### src/rtl/bit_modulator_pkg.sv
// Shared encodings for the bit modulator: carrier modes, FSM states, the
// idle DAC level and the number of bits sent per byte.
// Optional feature macro: MOD_FRAMING_EN (adds start/stop bits, 10 bits/byte).
package mod_pkg;

  typedef enum logic [1:0] {
    MOD_OOK      = 2'd0,
    MOD_BFSK     = 2'd1,
    MOD_BPSK     = 2'd2,
    MOD_BASEBAND = 2'd3
  } mode_t;

  typedef enum logic [1:0] {
    ST_IDLE  = 2'd0,
    ST_LOAD  = 2'd1,
    ST_SHIFT = 2'd2
  } state_t;

  localparam logic [7:0] LEVEL_MID = 8'd128;

`ifdef MOD_FRAMING_EN
  localparam int FRAME_BITS = 10;
`else
  localparam int FRAME_BITS = 8;
`endif

endpackage

### src/rtl/bit_modulator_if.sv
// Byte-input / modulated-output bundle of the bit modulator.
// master = byte source and output consumer, slave = bit_modulator.
interface bit_modulator_if #(
  parameter int FIFO_DEPTH = 4
);
  logic                          new_byte;
  logic [7:0]                    byte_in;
  logic [1:0]                    mod_sel;
  logic                          enable;
  logic                          tx_active;
  logic                          bit_out;
  logic                          carrier_out;
  logic [7:0]                    level_out;
  logic [$clog2(FIFO_DEPTH):0]   fifo_count;
  logic                          overflow;

  modport master (
    output new_byte, byte_in, mod_sel, enable,
    input  tx_active, bit_out, carrier_out, level_out, fifo_count, overflow
  );

  modport slave (
    input  new_byte, byte_in, mod_sel, enable,
    output tx_active, bit_out, carrier_out, level_out, fifo_count, overflow
  );
endinterface

### src/rtl/bit_modulator_fifo.sv
// Small synchronous byte FIFO with first-word fall-through read port.
// A push while full is accepted only when a pop happens in the same cycle.
module byte_fifo #(
  parameter int DEPTH  = 4,
  parameter int DATA_W = 8
) (
  input  logic                     clk,
  input  logic                     rst,
  input  logic                     i_push,
  input  logic                     i_pop,
  input  logic [DATA_W-1:0]        i_din,
  output logic [DATA_W-1:0]        o_dout,
  output logic [$clog2(DEPTH):0]   o_count,
  output logic                     o_full,
  output logic                     o_empty
);
  localparam int AW = $clog2(DEPTH);

  logic [DATA_W-1:0] r_mem [DEPTH];
  logic [AW-1:0]     r_wptr;
  logic [AW-1:0]     r_rptr;
  logic [AW:0]       r_count;
  logic              w_rd;
  logic              w_wr;

  assign o_empty = (r_count == '0);
  assign o_full  = (r_count == (AW+1)'(DEPTH));
  assign w_rd    = i_pop & ~o_empty;
  assign w_wr    = i_push & (~o_full | w_rd);
  assign o_dout  = r_mem[r_rptr];
  assign o_count = r_count;

  // Storage array: data only, no reset needed.
  always_ff @(posedge clk) begin
    if (w_wr) r_mem[r_wptr] <= i_din;
  end

  // Pointers and occupancy; pointers wrap naturally since DEPTH is 2^AW.
  always_ff @(posedge clk or negedge rst) begin
    if (!rst) begin
      r_wptr  <= '0;
      r_rptr  <= '0;
      r_count <= '0;
    end else begin
      if (w_wr) r_wptr <= r_wptr + 1'b1;
      if (w_rd) r_rptr <= r_rptr + 1'b1;
      case ({w_wr, w_rd})
        2'b10:   r_count <= r_count + 1'b1;
        2'b01:   r_count <= r_count - 1'b1;
        default: r_count <= r_count;
      endcase
    end
  end
endmodule

### src/rtl/bit_modulator.sv
// Captures strobed bytes into a FIFO and sends them MSB-first, one bit per
// BIT_PERIOD cycles, keying a phase-accumulator carrier (OOK/BFSK/BPSK) or
// passing the bit through as baseband. Emits a square carrier and an 8-bit
// triangle level.
// Optional feature macro: MOD_FRAMING_EN (start bit 0, data, stop bit 1).
module bit_modulator
  import mod_pkg::*;
#(
  parameter int FIFO_DEPTH = 4,
  parameter int BIT_PERIOD = 1000,
  parameter int PHASE_W    = 16,
  parameter int F0_INC     = 655,
  parameter int F1_INC     = 1310
) (
  input  logic               clk,
  input  logic               rst,
  bit_modulator_if.slave     bus
);
  localparam int SW = FRAME_BITS;
  localparam int IW = $clog2(FRAME_BITS);
  localparam int CW = $clog2(BIT_PERIOD);
  localparam logic [CW-1:0]      CNT_LAST = CW'(BIT_PERIOD - 1);
  localparam logic [PHASE_W-1:0] INC0     = PHASE_W'(F0_INC);
  localparam logic [PHASE_W-1:0] INC1     = PHASE_W'(F1_INC);
  localparam logic [PHASE_W-1:0] HALF     = {1'b1, {(PHASE_W-1){1'b0}}};

  // Folds the upper phase bits into a symmetric triangle.
  function automatic logic [7:0] tri_level(input logic [PHASE_W-1:0] p);
    logic [7:0] t;
    t = p[PHASE_W-2 -: 8];
    return p[PHASE_W-1] ? ~t : t;
  endfunction

  logic                        r_new_byte_d;
  logic                        w_push;
  logic                        w_pop;
  logic                        w_full;
  logic                        w_empty;
  logic [7:0]                  w_head;
  logic [$clog2(FIFO_DEPTH):0] w_count;
  logic [SW-1:0]               w_frame;

  state_t                      r_state;
  mode_t                       r_mode;
  logic [SW-1:0]               r_shift;
  logic [IW-1:0]               r_bit_idx;
  logic [CW-1:0]               r_cnt;
  logic                        r_tx_active;
  logic                        r_bit_out;
  logic                        r_overflow;

  logic [PHASE_W-1:0]          r_phase;
  logic [PHASE_W-1:0]          w_inc;
  logic [PHASE_W-1:0]          w_peff;
  logic                        w_car_n;
  logic [7:0]                  w_lvl_n;
  logic                        r_carrier;
  logic [7:0]                  r_level;

  assign w_push = bus.new_byte & ~r_new_byte_d;
  assign w_pop  = (r_state == ST_LOAD);

`ifdef MOD_FRAMING_EN
  assign w_frame = {1'b0, w_head, 1'b1};
`else
  assign w_frame = w_head;
`endif

  byte_fifo #(
    .DEPTH  (FIFO_DEPTH),
    .DATA_W (8)
  ) u_fifo (
    .clk     (clk),
    .rst     (rst),
    .i_push  (w_push),
    .i_pop   (w_pop),
    .i_din   (bus.byte_in),
    .o_dout  (w_head),
    .o_count (w_count),
    .o_full  (w_full),
    .o_empty (w_empty)
  );

  // Strobe edge detector and sticky drop flag.
  always_ff @(posedge clk or negedge rst) begin
    if (!rst) begin
      r_new_byte_d <= 1'b0;
      r_overflow   <= 1'b0;
    end else begin
      r_new_byte_d <= bus.new_byte;
      if (w_push && w_full && !w_pop) r_overflow <= 1'b1;
    end
  end

  // Transmit FSM: fetch a byte, then hold each bit for BIT_PERIOD cycles.
  always_ff @(posedge clk or negedge rst) begin
    if (!rst) begin
      r_state     <= ST_IDLE;
      r_mode      <= MOD_OOK;
      r_shift     <= '0;
      r_bit_idx   <= '0;
      r_cnt       <= '0;
      r_tx_active <= 1'b0;
      r_bit_out   <= 1'b0;
    end else begin
      case (r_state)
        ST_IDLE: begin
          if (bus.enable && !w_empty) begin
            r_state     <= ST_LOAD;
            r_tx_active <= 1'b1;
          end
        end
        ST_LOAD: begin
          r_shift   <= w_frame;
          r_bit_out <= w_frame[SW-1];
          r_mode    <= mode_t'(bus.mod_sel);
          r_bit_idx <= IW'(SW - 1);
          r_cnt     <= CNT_LAST;
          r_state   <= ST_SHIFT;
        end
        ST_SHIFT: begin
          if (r_cnt != '0) begin
            r_cnt <= r_cnt - 1'b1;
          end else if (r_bit_idx == '0) begin
            // Last bit done: chain straight into the next byte if allowed.
            if (bus.enable && !w_empty) begin
              r_state <= ST_LOAD;
            end else begin
              r_state     <= ST_IDLE;
              r_tx_active <= 1'b0;
              r_bit_out   <= 1'b0;
            end
          end else begin
            r_shift   <= {r_shift[SW-2:0], 1'b0};
            r_bit_out <= r_shift[SW-2];
            r_bit_idx <= r_bit_idx - 1'b1;
            r_cnt     <= CNT_LAST;
          end
        end
        default: r_state <= ST_IDLE;
      endcase
    end
  end

  // Next carrier/level from the current phase, bit and latched mode.
  always_comb begin
    w_inc   = (r_mode == MOD_BFSK && r_bit_out) ? INC1 : INC0;
    w_peff  = r_phase + ((r_mode == MOD_BPSK && !r_bit_out) ? HALF : '0);
    w_car_n = w_peff[PHASE_W-1];
    w_lvl_n = tri_level(w_peff);
    case (r_mode)
      MOD_OOK: begin
        if (!r_bit_out) begin
          w_car_n = 1'b0;
          w_lvl_n = LEVEL_MID;
        end
      end
      MOD_BASEBAND: begin
        w_car_n = r_bit_out;
        w_lvl_n = r_bit_out ? 8'hFF : 8'h00;
      end
      default: ;
    endcase
  end

  // Phase accumulator and registered outputs, one cycle behind the phase.
  always_ff @(posedge clk or negedge rst) begin
    if (!rst) begin
      r_phase   <= '0;
      r_carrier <= 1'b0;
      r_level   <= LEVEL_MID;
    end else if (r_state == ST_SHIFT) begin
      r_phase   <= r_phase + w_inc;
      r_carrier <= w_car_n;
      r_level   <= w_lvl_n;
    end else begin
      r_phase   <= '0;
      r_carrier <= 1'b0;
      r_level   <= LEVEL_MID;
    end
  end

  assign bus.tx_active   = r_tx_active;
  assign bus.bit_out     = r_bit_out;
  assign bus.carrier_out = r_carrier;
  assign bus.level_out   = r_level;
  assign bus.fifo_count  = w_count;
  assign bus.overflow    = r_overflow;

endmodule

### src/flat_wrapper.sv
// flat-port wrapper written by rule: the top's interface ports become plain ports
module bit_modulator_flat import mod_pkg::*;
#(
  parameter int FIFO_DEPTH = 4,
  parameter int BIT_PERIOD = 1000,
  parameter int PHASE_W    = 16,
  parameter int F0_INC     = 655,
  parameter int F1_INC     = 1310
)
  (clk, rst, bus_new_byte, bus_byte_in, bus_mod_sel, bus_enable, bus_tx_active, bus_bit_out, bus_carrier_out, bus_level_out, bus_fifo_count, bus_overflow);
  bit_modulator_if #(.FIFO_DEPTH(FIFO_DEPTH)) bus_i ();
  input  logic clk;
  input  logic rst;
  input wire logic [$bits(bus_i.new_byte)-1:0] bus_new_byte;
  input wire logic [$bits(bus_i.byte_in)-1:0] bus_byte_in;
  input wire logic [$bits(bus_i.mod_sel)-1:0] bus_mod_sel;
  input wire logic [$bits(bus_i.enable)-1:0] bus_enable;
  output wire logic [$bits(bus_i.tx_active)-1:0] bus_tx_active;
  output wire logic [$bits(bus_i.bit_out)-1:0] bus_bit_out;
  output wire logic [$bits(bus_i.carrier_out)-1:0] bus_carrier_out;
  output wire logic [$bits(bus_i.level_out)-1:0] bus_level_out;
  output wire logic [$bits(bus_i.fifo_count)-1:0] bus_fifo_count;
  output wire logic [$bits(bus_i.overflow)-1:0] bus_overflow;
  assign bus_i.new_byte = bus_new_byte;
  assign bus_i.byte_in = bus_byte_in;
  assign bus_i.mod_sel = bus_mod_sel;
  assign bus_i.enable = bus_enable;
  assign bus_tx_active = bus_i.tx_active;
  assign bus_bit_out = bus_i.bit_out;
  assign bus_carrier_out = bus_i.carrier_out;
  assign bus_level_out = bus_i.level_out;
  assign bus_fifo_count = bus_i.fifo_count;
  assign bus_overflow = bus_i.overflow;
  bit_modulator #(.FIFO_DEPTH(FIFO_DEPTH), .BIT_PERIOD(BIT_PERIOD), .PHASE_W(PHASE_W), .F0_INC(F0_INC), .F1_INC(F1_INC)) u_core (.clk(clk), .rst(rst), .bus(bus_i));
endmodule
### config.mk
export PLATFORM = ihp-sg13g2
export DESIGN_NAME = bit_modulator_flat
export DESIGN_NICKNAME = d
export VERILOG_FILES = /design/src/rtl/bit_modulator_pkg.sv /design/src/rtl/bit_modulator_if.sv /design/src/rtl/bit_modulator_fifo.sv /design/src/rtl/bit_modulator.sv /design/src/flat_wrapper.sv
export SDC_FILE = /design/constraint.sdc
export NUM_CORES = 1
export LEC_CHECK = 0
export ABC_AREA = 1
export BUFFER_PORTS_ARGS = -buffer_cell sg13g2_buf_1
export CAP_MARGIN = 25
export CORE_MARGIN = 30
export CORE_UTILIZATION = 45
export CTS_CLUSTER_DIAMETER = 100
export DETAILED_ROUTE_END_ITERATION = 10
export GPL_TIMING_DRIVEN = 0
export SYNTH_ARGS = -nofsm -noshare
export SYNTH_HDL_FRONTEND = slang
export SYNTH_HIERARCHICAL = 1
export SYNTH_SLANG_ARGS = --single-unit
export TNS_END_PERCENT = 20
### constraint.sdc
create_clock -name clk -period 1.9 [get_ports clk]
set_clock_uncertainty 0.2 [all_clocks]
set_input_delay 0.095 -clock clk [delete_from_list [all_inputs] [get_ports clk]]
set_output_delay 0.095 -clock clk [all_outputs]
set_load 0.01 [all_outputs]
### ihp-sg13g2_excerpts/config.mk
# Some lines of ihp-sg13g2/config.mk
# The design's config.mk overrides what is set with ?=.
export DONT_USE_CELLS += \
sg13g2_lgcp_1 \
sg13g2_sighold \
sg13g2_slgcp_1 \
sg13g2_dfrbp_2
export MIN_ROUTING_LAYER    ?= Metal2
export MAX_ROUTING_LAYER    ?= Metal5
### ihp-sg13g2_excerpts/tech.lef
# Some lines of ihp-sg13g2/lef/sg13g2_tech.lef
LAYER Metal1
  TYPE ROUTING ;
  DIRECTION HORIZONTAL ;
  PITCH 0.42 ;
  WIDTH 0.16 ;
END Metal1
LAYER Metal2
  TYPE ROUTING ;
  DIRECTION VERTICAL ;
  PITCH 0.48 ;
  WIDTH 0.20 ;
END Metal2
LAYER Metal3
  TYPE ROUTING ;
  DIRECTION HORIZONTAL ;
  PITCH 0.42 ;
  WIDTH 0.20 ;
END Metal3
LAYER Metal4
  TYPE ROUTING ;
  DIRECTION VERTICAL ;
  PITCH 0.48 ;
  WIDTH 0.20 ;
END Metal4
LAYER Metal5
  TYPE ROUTING ;
  DIRECTION HORIZONTAL ;
  PITCH 0.42 ;
  WIDTH 0.20 ;
END Metal5
# Some lines of ihp-sg13g2/lef/sg13g2_stdcell.lef
SITE CoreSite
  CLASS CORE ;
  SIZE 0.48 BY 3.78 ;
END CoreSite
### ihp-sg13g2_excerpts/setRC.tcl
# Some lines of ihp-sg13g2/setRC.tcl
# kohm/um and pF/um, for estimates until the routed wires are extracted.
set_layer_rc -layer Metal2 -resistance 2.53519E-03 -capacitance 1.69121E-04
set_layer_rc -layer Metal3 -resistance 1.54329E-03 -capacitance 1.82832E-04
set_layer_rc -layer Metal4 -resistance 6.31424E-04 -capacitance 1.66454E-04
set_layer_rc -layer Metal5 -resistance 6.84051E-04 -capacitance 8.57431E-05
set_wire_rc -signal -resistance 2.07259E-03 -capacitance 1.73072E-04
set_wire_rc -clock -resistance 2.48603E-03 -capacitance 1.44812E-04
### ihp-sg13g2_excerpts/cells.lib
/* An excerpt, not the whole library; the values are those that the flow read. It holds, for a
   selection of cell families, the type with the most instances after synthesis of run 1. It also
   covers part of the worst setup path after synthesis of run 1. Some of that path's arcs have their
   delay table, in full. The other tables are samples, cut to their first index points. Other cells,
   attributes and tables are omitted. */
/* ihp-sg13g2/lib/sg13g2_stdcell_typ_1p20V_25C.lib */
library (sg13g2_stdcell_typ_1p20V_25C) {
  delay_model : table_lookup;
  capacitive_load_unit (1,pf);
  leakage_power_unit : "1pW";
  time_unit : "1ns";
  voltage_unit : "1V";
  nom_temperature : 25;
  nom_voltage : 1.2;
  operating_conditions (sg13g2_stdcell_typ_1p20V_25C) {
    process : 1;
    temperature : 25;
    voltage : 1.2;
  }
  lu_table_template (TIMING_DELAY_7x7ds1) {
    variable_1 : input_net_transition;
    variable_2 : total_output_net_capacitance;
  }
  power_lut_template (passive_POWER_7x1ds1) {
    variable_1 : input_transition_time;
  }
  cell (sg13g2_a21oi_1) {
    area : 9.072;
    cell_leakage_power : 114.477;
    pin (Y) {
      direction : "output";
      function : "!((A1*A2)+B1)";
      max_capacitance : 0.3;
    }
    pin (A1) {
      direction : "input";
      capacitance : 0.00301392;
    }
    pin (A2) {
      direction : "input";
      capacitance : 0.00304949;
    }
    pin (B1) {
      direction : "input";
      capacitance : 0.00287829;
    }
  }
  cell (sg13g2_dfrbpq_1) {
    area : 48.9888;
    cell_leakage_power : 510.516;
    pin (Q) {
      direction : "output";
      function : "IQ";
      max_capacitance : 0.3;
      timing () {
        related_pin : "CLK";
        timing_sense : non_unate;
        timing_type : rising_edge;
        cell_rise (TIMING_DELAY_7x7ds1) {
          index_1 ("0.0186, 0.0966, 0.174, 0.3294, 0.6408, 1.263, 2.5074");
          index_2 ("0.001, 0.0234, 0.039, 0.0648, 0.108, 0.18, 0.3");
          values ( \
            "0.156312, 0.221556, 0.264872, 0.336742, 0.456284, 0.655461, 0.98727", \
            "0.193883, 0.259702, 0.303134, 0.374646, 0.494267, 0.693571, 1.02603", \
            "0.219552, 0.28525, 0.328671, 0.400172, 0.519756, 0.718981, 1.05283", \
            "0.258003, 0.323679, 0.367198, 0.438686, 0.558207, 0.75734, 1.0894", \
            "0.313349, 0.378983, 0.422406, 0.494019, 0.613563, 0.812697, 1.14462", \
            "0.389671, 0.455303, 0.498808, 0.570266, 0.689911, 0.889149, 1.22102", \
            "0.492522, 0.55849, 0.601935, 0.673454, 0.793027, 0.992345, 1.32417" \
          );
        }
      }
    }
    pin (CLK) {
      direction : "input";
      capacitance : 0.00276968;
      internal_power () {
        rise_power (passive_POWER_7x1ds1) {
          index_1 ("0.0186, 0.0966");
          values ( \
            "0.0110468, 0.0106605" \
          );
        }
      }
    }
    pin (D) {
      direction : "input";
      capacitance : 0.00141962;
    }
    pin (RESET_B) {
      direction : "input";
      capacitance : 0.00508666;
    }
    ff (IQ,IQN) {
      clear : "RESET_B'";
      clocked_on : "CLK";
      next_state : "D";
    }
  }
  cell (sg13g2_inv_1) {
    area : 5.4432;
    cell_leakage_power : 63.0032;
    pin (Y) {
      direction : "output";
      function : "!(A)";
      max_capacitance : 0.3;
    }
    pin (A) {
      direction : "input";
      capacitance : 0.00286745;
    }
  }
  cell (sg13g2_nand2_1) {
    area : 7.2576;
    cell_leakage_power : 81.2456;
    pin (Y) {
      direction : "output";
      function : "!(A*B)";
      max_capacitance : 0.3;
      timing () {
        related_pin : "A";
        timing_sense : negative_unate;
        timing_type : combinational;
        cell_fall (TIMING_DELAY_7x7ds1) {
          index_1 ("0.0186, 0.0966, 0.174, 0.3294, 0.6408, 1.263, 2.5074");
          index_2 ("0.001, 0.0234, 0.039, 0.0648, 0.108, 0.18, 0.3");
          values ( \
            "0.0301493, 0.124142, 0.187883, 0.29313, 0.469409, 0.762919, 1.25192", \
            "0.0529312, 0.165599, 0.230177, 0.335584, 0.511926, 0.805905, 1.2946", \
            "0.0657727, 0.201198, 0.27019, 0.377409, 0.55381, 0.84744, 1.33675", \
            "0.083334, 0.257155, 0.338092, 0.455491, 0.636576, 0.930417, 1.41947", \
            "0.108238, 0.339725, 0.442995, 0.58445, 0.789091, 1.09727, 1.58804", \
            "0.142924, 0.458353, 0.594399, 0.778627, 1.03151, 1.38982, 1.91688", \
            "0.191579, 0.617376, 0.80621, 1.05328, 1.38733, 1.84044, 2.47157" \
          );
        }
      }
    }
    pin (A) {
      direction : "input";
      capacitance : 0.00288593;
    }
    pin (B) {
      direction : "input";
      capacitance : 0.00297812;
    }
  }
  cell (sg13g2_nor2b_1) {
    area : 9.072;
    pin (Y) {
      direction : "output";
      function : "!(A+!B_N)";
      max_capacitance : 0.3;
      timing () {
        related_pin : "B_N";
        timing_sense : positive_unate;
        timing_type : combinational;
        cell_fall (TIMING_DELAY_7x7ds1) {
          index_1 ("0.0186, 0.0966, 0.174, 0.3294, 0.6408, 1.263, 2.5074");
          index_2 ("0.001, 0.0234, 0.039, 0.0648, 0.108, 0.18, 0.3");
          values ( \
            "0.0589287, 0.112919, 0.147915, 0.205441, 0.3015, 0.46138, 0.72774", \
            "0.0923238, 0.147495, 0.182569, 0.240117, 0.336242, 0.49602, 0.762228", \
            "0.113054, 0.169206, 0.204346, 0.261917, 0.358008, 0.517771, 0.78403", \
            "0.141796, 0.200574, 0.23575, 0.293502, 0.38953, 0.549345, 0.81555", \
            "0.180153, 0.243676, 0.279303, 0.336598, 0.432651, 0.592597, 0.858562", \
            "0.227179, 0.300972, 0.337455, 0.394904, 0.490573, 0.650177, 0.915576", \
            "0.280666, 0.371576, 0.412031, 0.471462, 0.567971, 0.728887, 0.994759" \
          );
        }
      }
    }
    pin (A) {
      direction : "input";
      capacitance : 0.00292348;
    }
    pin (B_N) {
      direction : "input";
      capacitance : 0.00226593;
    }
  }
  cell (sg13g2_o21ai_1) {
    area : 9.072;
    cell_leakage_power : 126.64;
    pin (Y) {
      direction : "output";
      function : "!((A1+A2)*B1)";
      max_capacitance : 0.3;
    }
    pin (A1) {
      direction : "input";
      capacitance : 0.00337155;
    }
    pin (A2) {
      direction : "input";
      capacitance : 0.0033406;
    }
    pin (B1) {
      direction : "input";
      capacitance : 0.00320963;
    }
  }
}
The excerpt's cells in the synthesized netlist of run 1
Cells by type: nand2_1 (number 106, area 769.3 um2); dfrbpq_1 (number 92, area 4507.0 um2); inv_1 (number 63, area 342.9 um2); o21ai_1 (number 58, area 526.2 um2); a21oi_1 (number 48, area 435.5 um2); nor2b_1 (number 6, area 54.4 um2); types not in the excerpt (26) (number 150, area 1547.2 um2); all cells (number 523, area 8182.4 um2).

Slew, load and delay along the worst setup path after synthesis of run 1
No wires, ideal clock.

Kind: flip-flop to flip-flop. Launch clock arrival: 0.0000 ns.

Arcs: dfrbpq_1 (pins CLK to Q, transitions rise to rise, input transition 0.0000 ns, load 0.0254 pF, arc delay 0.2180 ns); nand2_1 (pins B to Y, transitions rise to fall, input transition 0.1111 ns, load 0.0055 pF, arc delay 0.0842 ns); nor2b_2 (pins A to Y, transitions fall to rise, input transition 0.0533 ns, load 0.0313 pF, arc delay 0.1342 ns); nand2_2 (pins A to Y, transitions rise to fall, input transition 0.1473 ns, load 0.0084 pF, arc delay 0.0785 ns); nand3_1 (pins B to Y, transitions fall to rise, input transition 0.0586 ns, load 0.0059 pF, arc delay 0.0593 ns); nand3_1 (pins A to Y, transitions rise to fall, input transition 0.0504 ns, load 0.0083 pF, arc delay 0.1004 ns); nor2b_2 (pins A to Y, transitions fall to rise, input transition 0.0962 ns, load 0.0154 pF, arc delay 0.0987 ns); nand3_1 (pins A to Y, transitions rise to fall, input transition 0.0921 ns, load 0.0054 pF, arc delay 0.0967 ns); nand3_1 (pins A to Y, transitions fall to rise, input transition 0.0800 ns, load 0.0088 pF, arc delay 0.0716 ns); nand3_1 (pins A to Y, transitions rise to fall, input transition 0.0615 ns, load 0.0079 pF, arc delay 0.1020 ns); nor2_1 (pins B to Y, transitions fall to rise, input transition 0.0946 ns, load 0.0029 pF, arc delay 0.0702 ns); nand2_1 (pins A to Y, transitions rise to fall, input transition 0.0579 ns, load 0.0022 pF, arc delay 0.0473 ns); nor2b_1 (pins B_N to Y, transitions fall to fall, input transition 0.0332 ns, load 0.0014 pF, arc delay 0.0662 ns).

Arrival: 1.2274 ns. Required time: 1.5824 ns. Slack: 0.3550 ns.

==> results of run 1 <==
## per-stage QoR
| stage | power, mW | setup TNS, ns |
|---|---|---|
| floorplan | 5.41 | 0 |
| global placement | 5.86 | -3.62 |
| detailed placement | 5.97 | -0.768 |
| CTS | 7.11 | 0 |
| global route | 7.51 | -0.126 |
| finish | 7.11 | 0 |
## cell usage in the layout, fill, tap and decap left out, types with 9 or more instances in the layout
cell type / Yosys / layout
inv_1: 63 / 66
tiehi: 1 / 32
nor3_1: 9 / 9
nor2_1: 35 / 34
buf_1: 7 / 76
dlygate4sd3_1: 0 / 13
buf_8: 7 / 24
a21oi_1: 48 / 47
nand2_1: 106 / 105
a22oi_1: 14 / 14
dfrbpq_1: 92 / 91
nand3_1: 29 / 29
o21ai_1: 58 / 58
## path summary, 6_finish.rpt
check / endpoint / depth (start not counted)
max: u_core/r_shift[5] / 14
max in group asynchronous: u_core/r_phase[0] / 6
max reg2reg: u_core/r_shift[5] / 14
min: u_core/r_new_byte_d / 2
min reg2reg: u_core/u_fifo/r_wptr[0] / 1
min in group asynchronous: u_core/r_phase[10] / 3
## power by group
group / total [mW] / internal, mW / switching (mW)
Combinational: 1.84 / 0.773 / 1.07
Sequential: 4.15 / 3.82 / 0.324
Clock: 1.12 / 0.641 / 0.476
## metal layers
metal | track usage | up-vias
Metal5 | 0 | -
Metal4 | 0 | 0
Metal3 | 0.0800 | 56
Metal2 | 0.137 | 1699
Metal1 | - | 2026
## area by class of cell
type                            instances  share of cell area
Buffer                                 16              0.0244
Clock buffer                           17              0.0408
Clock inverter                          4             0.00227
Inverter                               66              0.0393
Multi-Input combinational cell        348               0.320
Sequential cell                        92               0.470
Tie cell                               32              0.0242
Timing Repair Buffer                   85              0.0792
## Yosys cell counts (all sizes together), types with 2 or more instances
| cell | n |
|---|---|
| nand2 | 112 |
| dfrbpq | 92 |
| inv | 66 |
| o21ai | 58 |
| a21oi | 48 |
| nor2 | 41 |
| nand3 | 29 |
| buf | 16 |
| a22oi | 14 |
| nor3 | 10 |
| nor2b | 8 |
| xnor2 | 7 |
| nand2b | 6 |
| a21o | 2 |
| and2 | 2 |
| and3 | 2 |
| nand4 | 2 |
| or2 | 2 |
| xor2 | 2 |
## flip-flops by register name (all words and copies together), names as in the netlist, 3 cells and up
signal	flops
u_core/r_phase	16
u_core/bus.level_out	8
u_core/r_cnt	10
u_core/u_fifo/o_count	3
u_core/u_fifo/r_mem	32
u_core/r_bit_idx	3
u_core/r_shift	7
## what timing repair did
action,in CTS,in global routing
pin swaps,0,6
resized for setup,3,8
hold buffers,13,0
setup buffers,0,15
endpoints found under the hold margin,43,0
endpoints found under the setup margin,7,39
## kinds of logic after synthesis
kind of cell	after synthesis	share of synthesized area
AO/OA/AOI/OAI	123	0.141
XOR/XNOR	9	0.0160
buffers and inverters	82	0.0745
flip-flops	92	0.551
multiplexers	1	0.00222
other	1	0.000887
AND/OR/NAND/NOR	215	0.215
==> metrics, run 1 <==
outcome=finished, violations left; failing checks=max-fanout violations; Main synth FF type=dfrbpq_1; IO Port Bufs=28; RSZ-0062 raised after global routing=yes; min cycle time layout=1.80 ns; register area share after synthesis=0.551; Finished Layout Cells=660; Setup-failing EPs final=0; endpoint class of the critical path=flop; Die X=around 200 um; gr usage total=0.0527; Post-DP HPWL=~11 mm; WL Metal2=about 8.5 mm; worst r2r src=u_core/r_cnt[1]; max-capacitance violation count=0; Clock Pin Slew Worst Setup and Hold Paths=about 0.040 ns; Metal3 routed WL=6.21 mm; register area=4510 um2; Placement Rows=35; area of the multi-input gates=3070 um2; die area=~38000 um2; post-DR wirelength/cell=22.6 um; most frequent CP cell=nor2_2; slowest CP cell=dfrbpq_1; CTS tree=built; area growth from synthesis to layout=17.3%; Hold Crit Class=in -> reg; DR top layer=Metal4; max-slew violations=0; Final Hold Fails=0; Max clock buf depth=2; Yosys top cell by area=dfrbpq_1; DR vias=3781; vias in the first global route=approximately 3.8k; Congestion Overflow GR=0; #FFs+latches synth=92; Synth Warn #=5; crit-path cells=nor3_2 -> nand3b_1 -> nor2_2 -> nand2_2 -> nor2_2 -> nand2b_2 -> nand2_1 -> nand2b_2 -> nor2_2 -> buf_8 -> buf_8 -> buf_4 -> nand2_1 -> o21ai_1; placer congestion estimate=0.481; n_taps=0; hold_ws=0.0227 ns; crit path kind=reg -> reg; Worst Path Required=1.91 ns; fin area=9600 um2; Metal4 WL=261 um; I/O pins=29; Routed WL=14.9 mm; Detailed Routing Iterations Pass 1=5; LEAKAGE=between 500 and 600 nW; CP peak stage delay=0.20 ns; area share of the largest cell type after synthesis=0.551; Post-Syn Area=8180 um2; Synth Area per Inst=15.6 um2; crit path max fanout=8; Worst-Skew Late Latency=0.34 ns; reg-to-reg setup timing slack=about 0.097 ns; Worst Path Buf+Inv=3; total CTS buffers=17; first-pass GRT wire length=approximately 24 mm; final period utilization=0.949; initial antenna violation count=0; Synth area leaders=dfrbpq_1 55%, nand2_1 9.4%, o21ai_1 6.4%; Unique masters post-synth=32; worst setup margin=0.0967 ns; htree depth=4; Max VDD drop=11.7 mV; Cells after Synth=523; core area=17800 um2; Achievable Freq=0.555 GHz; largest net degree at the start of global routing=17; starting density of the core=0.460; Crit path max-delay family=simple AND/OR/NAND/NOR gates; DRC=0; Clock Sinks=between 90 and 100; Root Buffer=buf_4; share of cells above drive strength 1=0.0818; Startpoint Class=flop; antenna-violating nets left=0; pre-CTS setup slack=-0.148 ns; Critical Path Start=u_core/r_cnt[1]; cell count after placement=about 610; pwr dens=740 nW/um2; worst-margin pin slew=0.275 ns; worst path arrival time=1.81 ns; # diodes=0; Worst slew margin=0.890; Cell Area, Placed=a little under 9000 um2; drt first-iter violations=182; fin util=0.540; DIE HEIGHT=195 um; Vias/cell=5.73; hold path start=bus_new_byte; NumNets Final=672; pins over their fanout limit=1; Filler cells=1018
(Power assumes the default switching activity.)
==> run 2: changes to the inputs <==
CELL_PAD_IN_SITES_DETAIL_PLACEMENT = 0   (was not set)
CELL_PAD_IN_SITES_GLOBAL_PLACEMENT = 1   (was not set)
PLACE_DENSITY_LB_ADDON = 0.1   (was not set)
==> metrics, run 2 (synthesis gave the netlist of run 1 again) <==
Filler cells=1040; endpoint class of the critical path=flop; Worst Path Required=about 1.9 ns; antenna-violating nets left=0; DRC=0; Vias/cell=just under 6; # diodes=0; FF-to-FF End=u_core/r_shift[5]; initial antenna violation count=0; DR vias=3818; gr usage total=0.0534; Worst-Skew Late Latency=approximately 0.34 ns; final period utilization=0.947; setup TNS=0 ns; I/O pins=29; Clock Sinks=92; Root Buffer=buf_4; largest net degree at the start of global routing=17; post-DR wirelength/cell=22.9 um; failing checks=max-fanout violations; worst-margin pin slew=0.290 ns; slowest CP cell=dfrbpq_1; Achievable Freq=around 0.56 GHz; min cycle time layout=1.80 ns; Max clock buf depth=2; Finished Layout Cells=659; Clock Pin Slew Worst Setup and Hold Paths=0.04 ns; Setup-failing EPs final=0; Top reg by flops=u_core/u_fifo/r_mem; Post-DP HPWL=roughly 11 mm; hold path start=bus_new_byte; vias in the first global route=3871; crit path max fanout=8; Routed WL=roughly 15 mm; Detailed Routing Iterations Pass 1=4; Hold Path Stages=2; CP peak stage delay=0.20 ns; CTS tree=built; Final Hold Fails=0; max-capacitance violation count=0; drt first-iter violations=158; Max VDD drop=8.84 mV; total CTS buffers=17; Startpoint Class=flop; most frequent CP cell=nor2_2; Worst Hold End=u_core/r_new_byte_d; reg2reg path depth=14; first-pass GRT wire length=23.7 mm; max-slew violations=0; pins over their fanout limit=1; crit-path cells=nor3_2 -> nand3b_1 -> nor2_2 -> nand2_2 -> nor2_2 -> nand2b_2 -> nand2_1 -> nand2b_2 -> nor2_2 -> buf_8 -> buf_8 -> buf_2 -> nand2_1 -> o21ai_1; leading cell type in the layout, fill and taps excluded=nand2_1; Congestion Overflow GR=0; outcome=finished, violations left; n_taps=0; number of flip-flops in the largest register=32; DIE HEIGHT=195 um; share of cells above drive strength 1=0.0880; NumNets Final=671; area growth from synthesis to layout=17.3%; GR peak layer=Metal2; hold_ws=0.0249 ns; Global Route Metal4 Usage=0; Hold Crit Class=in -> reg; die area=38000 um2; most frequent cells in the layout=105 x nand2_1, 91 x dfrbpq_1, 71 x buf_1, 66 x inv_1, 58 x o21ai_1; LEAKAGE=556 nW; Die X=approximately 190 um; GR Util Metal2=0.135; cell count after placement=slightly above 600; worst path arrival time=1.81 ns; htree depth=4; Global Route Metal3 Usage=0.0840; core area=17800 um2; crit path kind=reg -> reg; worst r2r src=u_core/r_cnt[1]; pwr dens=between 700 and 800 nW/um2; Cell Area, Placed=8820 um2; Worst slew margin=0.884; Largest regs=u_core/u_fifo/r_mem: 32 flops, u_core/r_phase: 16 flops, u_core/r_cnt: 10 flops; fin area=9600 um2; IO Port Bufs=28; Placement Rows=35; overall power=about 7.1 mW; reg-to-reg setup timing slack=0.10 ns; placer congestion estimate=0.499; starting density of the core=0.460
==> run 2: critical path, delay by kind of cell, from the launching register on <==
family,cells,cell delay [ns]
and+or+nand+nor,10,0.95
AOI/OAI and AO/OA,1,0.04
buffers and inverters,3,0.29
DFF,1,0.20
==> run 2: where the power goes <==
| group | total, mW | switching, mW | internal (mW) |
|---|---|---|---|
| sequential | 4.15 | 0.324 | 3.82 |
| combinational | 1.84 | 1.07 | 0.776 |
| clock | 1.13 | 0.485 | 0.641 |
==> run 2: routing by layer <==
metal,wire length [um],share of wire
Metal5,0,0
Metal4,362,0.024
Metal3,6400,0.42
Metal2,8330,0.55
==> run 2: final cells by class <==
cell class	count	area [um2]	area share
sequential	92	4510	0.470
timing repair buffer	84	760	0.0792
tie	32	232	0.0242
clock buffer	17	392	0.0408
clock inverter	4	21.8	0.00227
buffer	16	234	0.0244
inverter	66	377	0.0393
multi-input combinational	348	3070	0.320
==> run 2: worst max-delay path by stage <==
stage                            start            endpoint  slack [ns]
global route         u_core/r_state[1]   u_core/r_shift[5]       -0.02
finish                 u_core/r_cnt[1]   u_core/r_shift[5]        0.10
floorplan           u_core/bus.bit_out  u_core/r_phase[15]        0.35
global placement                   rst     u_core/r_cnt[2]       -0.11
detailed placement   u_core/r_state[1]   u_core/r_shift[5]       -0.17
CTS                    u_core/r_cnt[0]   u_core/r_shift[5]        0.02
==> run 2: repair_timing <==
action | CTS | global route
setup buffers | 0 | 14
endpoints found under the hold margin | 43 | 0
gates resized for setup | 5 | 10
endpoints found under the setup margin | 8 | 38
hold buffers | 13 | 0
pin swaps | 1 | 5
==> run 2: metrics by stage <==
step	utilization	setup slack (ns)
final	0.540	0.102
after global placement	0.484	-0.109
after floorplan	-	0.355
after detailed placement	0.496	-0.173
after global routing	0.540	-0.0241
after CTS	0.532	0.0180
==> run 3: changes to the inputs <==
RECOVER_POWER = 50   (was not set)
==> metrics, run 3 (synthesis gave the netlist of run 1 again) <==
Largest regs=u_core/u_fifo/r_mem: 32 flops, u_core/r_phase: 16 flops, u_core/r_cnt: 10 flops; Congestion Overflow GR=0; Metal3 routed WL=~6.4 mm; final period utilization=0.946; Filler cells=1041; hold_ws=0.0249 ns; die area=38000 um2; htree depth=4; pins over their fanout limit=1; I/O pins=29; share of cells above drive strength 1=0.0865; total CTS buffers=17; gr usage total=0.0534; Detailed Routing Iterations Pass 1=4; DR vias=3818; area of the multi-input gates=3070 um2; worst-margin pin slew=0.290 ns; starting density of the core=0.460; Routed WL=15.1 mm; min cycle time layout=1.80 ns; # diodes=0; drt first-iter violations=158; LEAKAGE=556 nW; initial antenna violation count=0; NumNets Final=about 670; max-capacitance violation count=0; fin area=9600 um2; failing checks=max-fanout violations; Clock Pin Slew Worst Setup and Hold Paths=approximately 0.040 ns; DIE HEIGHT=approximately 190 um; register area=4510 um2; placer congestion estimate=0.499; most frequent cells in the layout=105 x nand2_1, 91 x dfrbpq_1, 72 x buf_1, 66 x inv_1, 58 x o21ai_1; max-slew violations=0; Max VDD drop=~8.8 mV; Clock Sinks=~90; Top reg by flops=u_core/u_fifo/r_mem; overall power=7.12 mW; pwr dens=around 740 nW/um2; area growth from synthesis to layout=17.3%; Worst Path Required=about 1.9 ns; Hold Crit Class=in -> reg; largest net degree at the start of global routing=17; crit path kind=reg -> reg; Setup-failing EPs final=0; endpoint class of the critical path=flop; Placement Rows=35; leading cell type in the layout, fill and taps excluded=nand2_1; Worst slew margin=0.884; post-DR wirelength/cell=between 20 and 25 um; Die X=195 um; DRC=0; antenna-violating nets left=0; Final Hold Fails=0; vias in the first global route=between 3k and 4k; Startpoint Class=flop; n_taps=0; WL Metal2=8.33 mm; cell count after placement=611; setup TNS=0 ns; Worst-Skew Late Latency=0.34 ns; Post-DP HPWL=11.2 mm; outcome=finished, violations left; Metal4 WL=between 300 and 400 um; CTS tree=built; number of flip-flops in the largest register=32; Cell Area, Placed=8820 um2; first-pass GRT wire length=23.7 mm; Vias/cell=5.79; Finished Layout Cells=659; Root Buffer=buf_4; core area=approximately 18000 um2; crit path max fanout=8; Achievable Freq=roughly 0.56 GHz; IO Port Bufs=28; worst path arrival time=1.81 ns; Max clock buf depth=2
[run 3: changes by cell type in the layout (fill, tap and decap cells not counted)]
cell   before  now
buf_1      71   72
buf_2       7    6
[run 3: cell type report]
class	instances	area share
Inverter	66	0.0393
Sequential cell	92	0.470
Tie cell	32	0.0242
Clock buffer	17	0.0408
Clock inverter	4	0.00227
Multi-Input combinational cell	348	0.320
Buffer	16	0.0242
Timing Repair Buffer	84	0.0792
[run 3: stage by stage]
stage           util  worst slack [ns]
6_report       0.540             0.102
5_1_grt        0.540           -0.0241
4_1_cts        0.532            0.0180
3_5_place_dp   0.496            -0.173
3_3_place_gp   0.484            -0.109
2_1_floorplan      -             0.355
[run 3: where the power goes]
group | switching, mW | internal [mW]
combinational | 1.07 | 0.774
sequential | 0.324 | 3.82
clock | 0.485 | 0.641
[run 3: worst paths after layout]
| path | slack (ns) | cells past startpoint | start | endpoint |
|---|---|---|---|---|
| setup / recovery | 0.10 | 14 | u_core/r_cnt[1] | u_core/r_shift[5] |
| max in group asynchronous | 0.72 | 5 | rst | u_core/r_phase[1] |
| hold reg to reg | 0.08 | 1 | u_core/u_fifo/r_wptr[0] | u_core/u_fifo/r_wptr[0] |
| setup reg to reg | 0.10 | 14 | u_core/r_cnt[1] | u_core/r_shift[5] |
| hold / removal | 0.02 | 2 | bus_new_byte | u_core/r_new_byte_d |
| min in group asynchronous | 0.25 | 3 | rst | u_core/r_shift[4] |
[run 3: worst max-delay path, cell delays in order, from the launching register on]
cell,delay [ns]
dfrbpq_1,0.20
nor3_2,0.13
nand3b_1,0.15
nor2_2,0.11
nand2_2,0.09
nor2_2,0.08
nand2b_2,0.06
nand2_1,0.06
nand2b_2,0.09
nor2_2,0.11
buf_8,0.10
buf_8,0.07
buf_2,0.12
nand2_1,0.07
o21ai_1,0.04
[run 3: timing repair]
action | CTS | global route
gates resized for setup | 5 | 10
endpoints found under the hold margin | 43 | 0
pin swaps | 1 | 5
hold buffers | 13 | 0
setup buffers | 0 | 14
setup endpoints to repair | 8 | 38
[run 3: per-layer routing]
| layer | share of wire | vias to the layer above | track usage |
|---|---|---|---|
| Metal4 | 0.024 | 0 | 0 |
| Metal5 | 0 | - | 0 |
| Metal3 | 0.42 | 65 | 0.0840 |
| Metal2 | 0.55 | 1732 | 0.135 |
| Metal1 | - | 2021 | - |
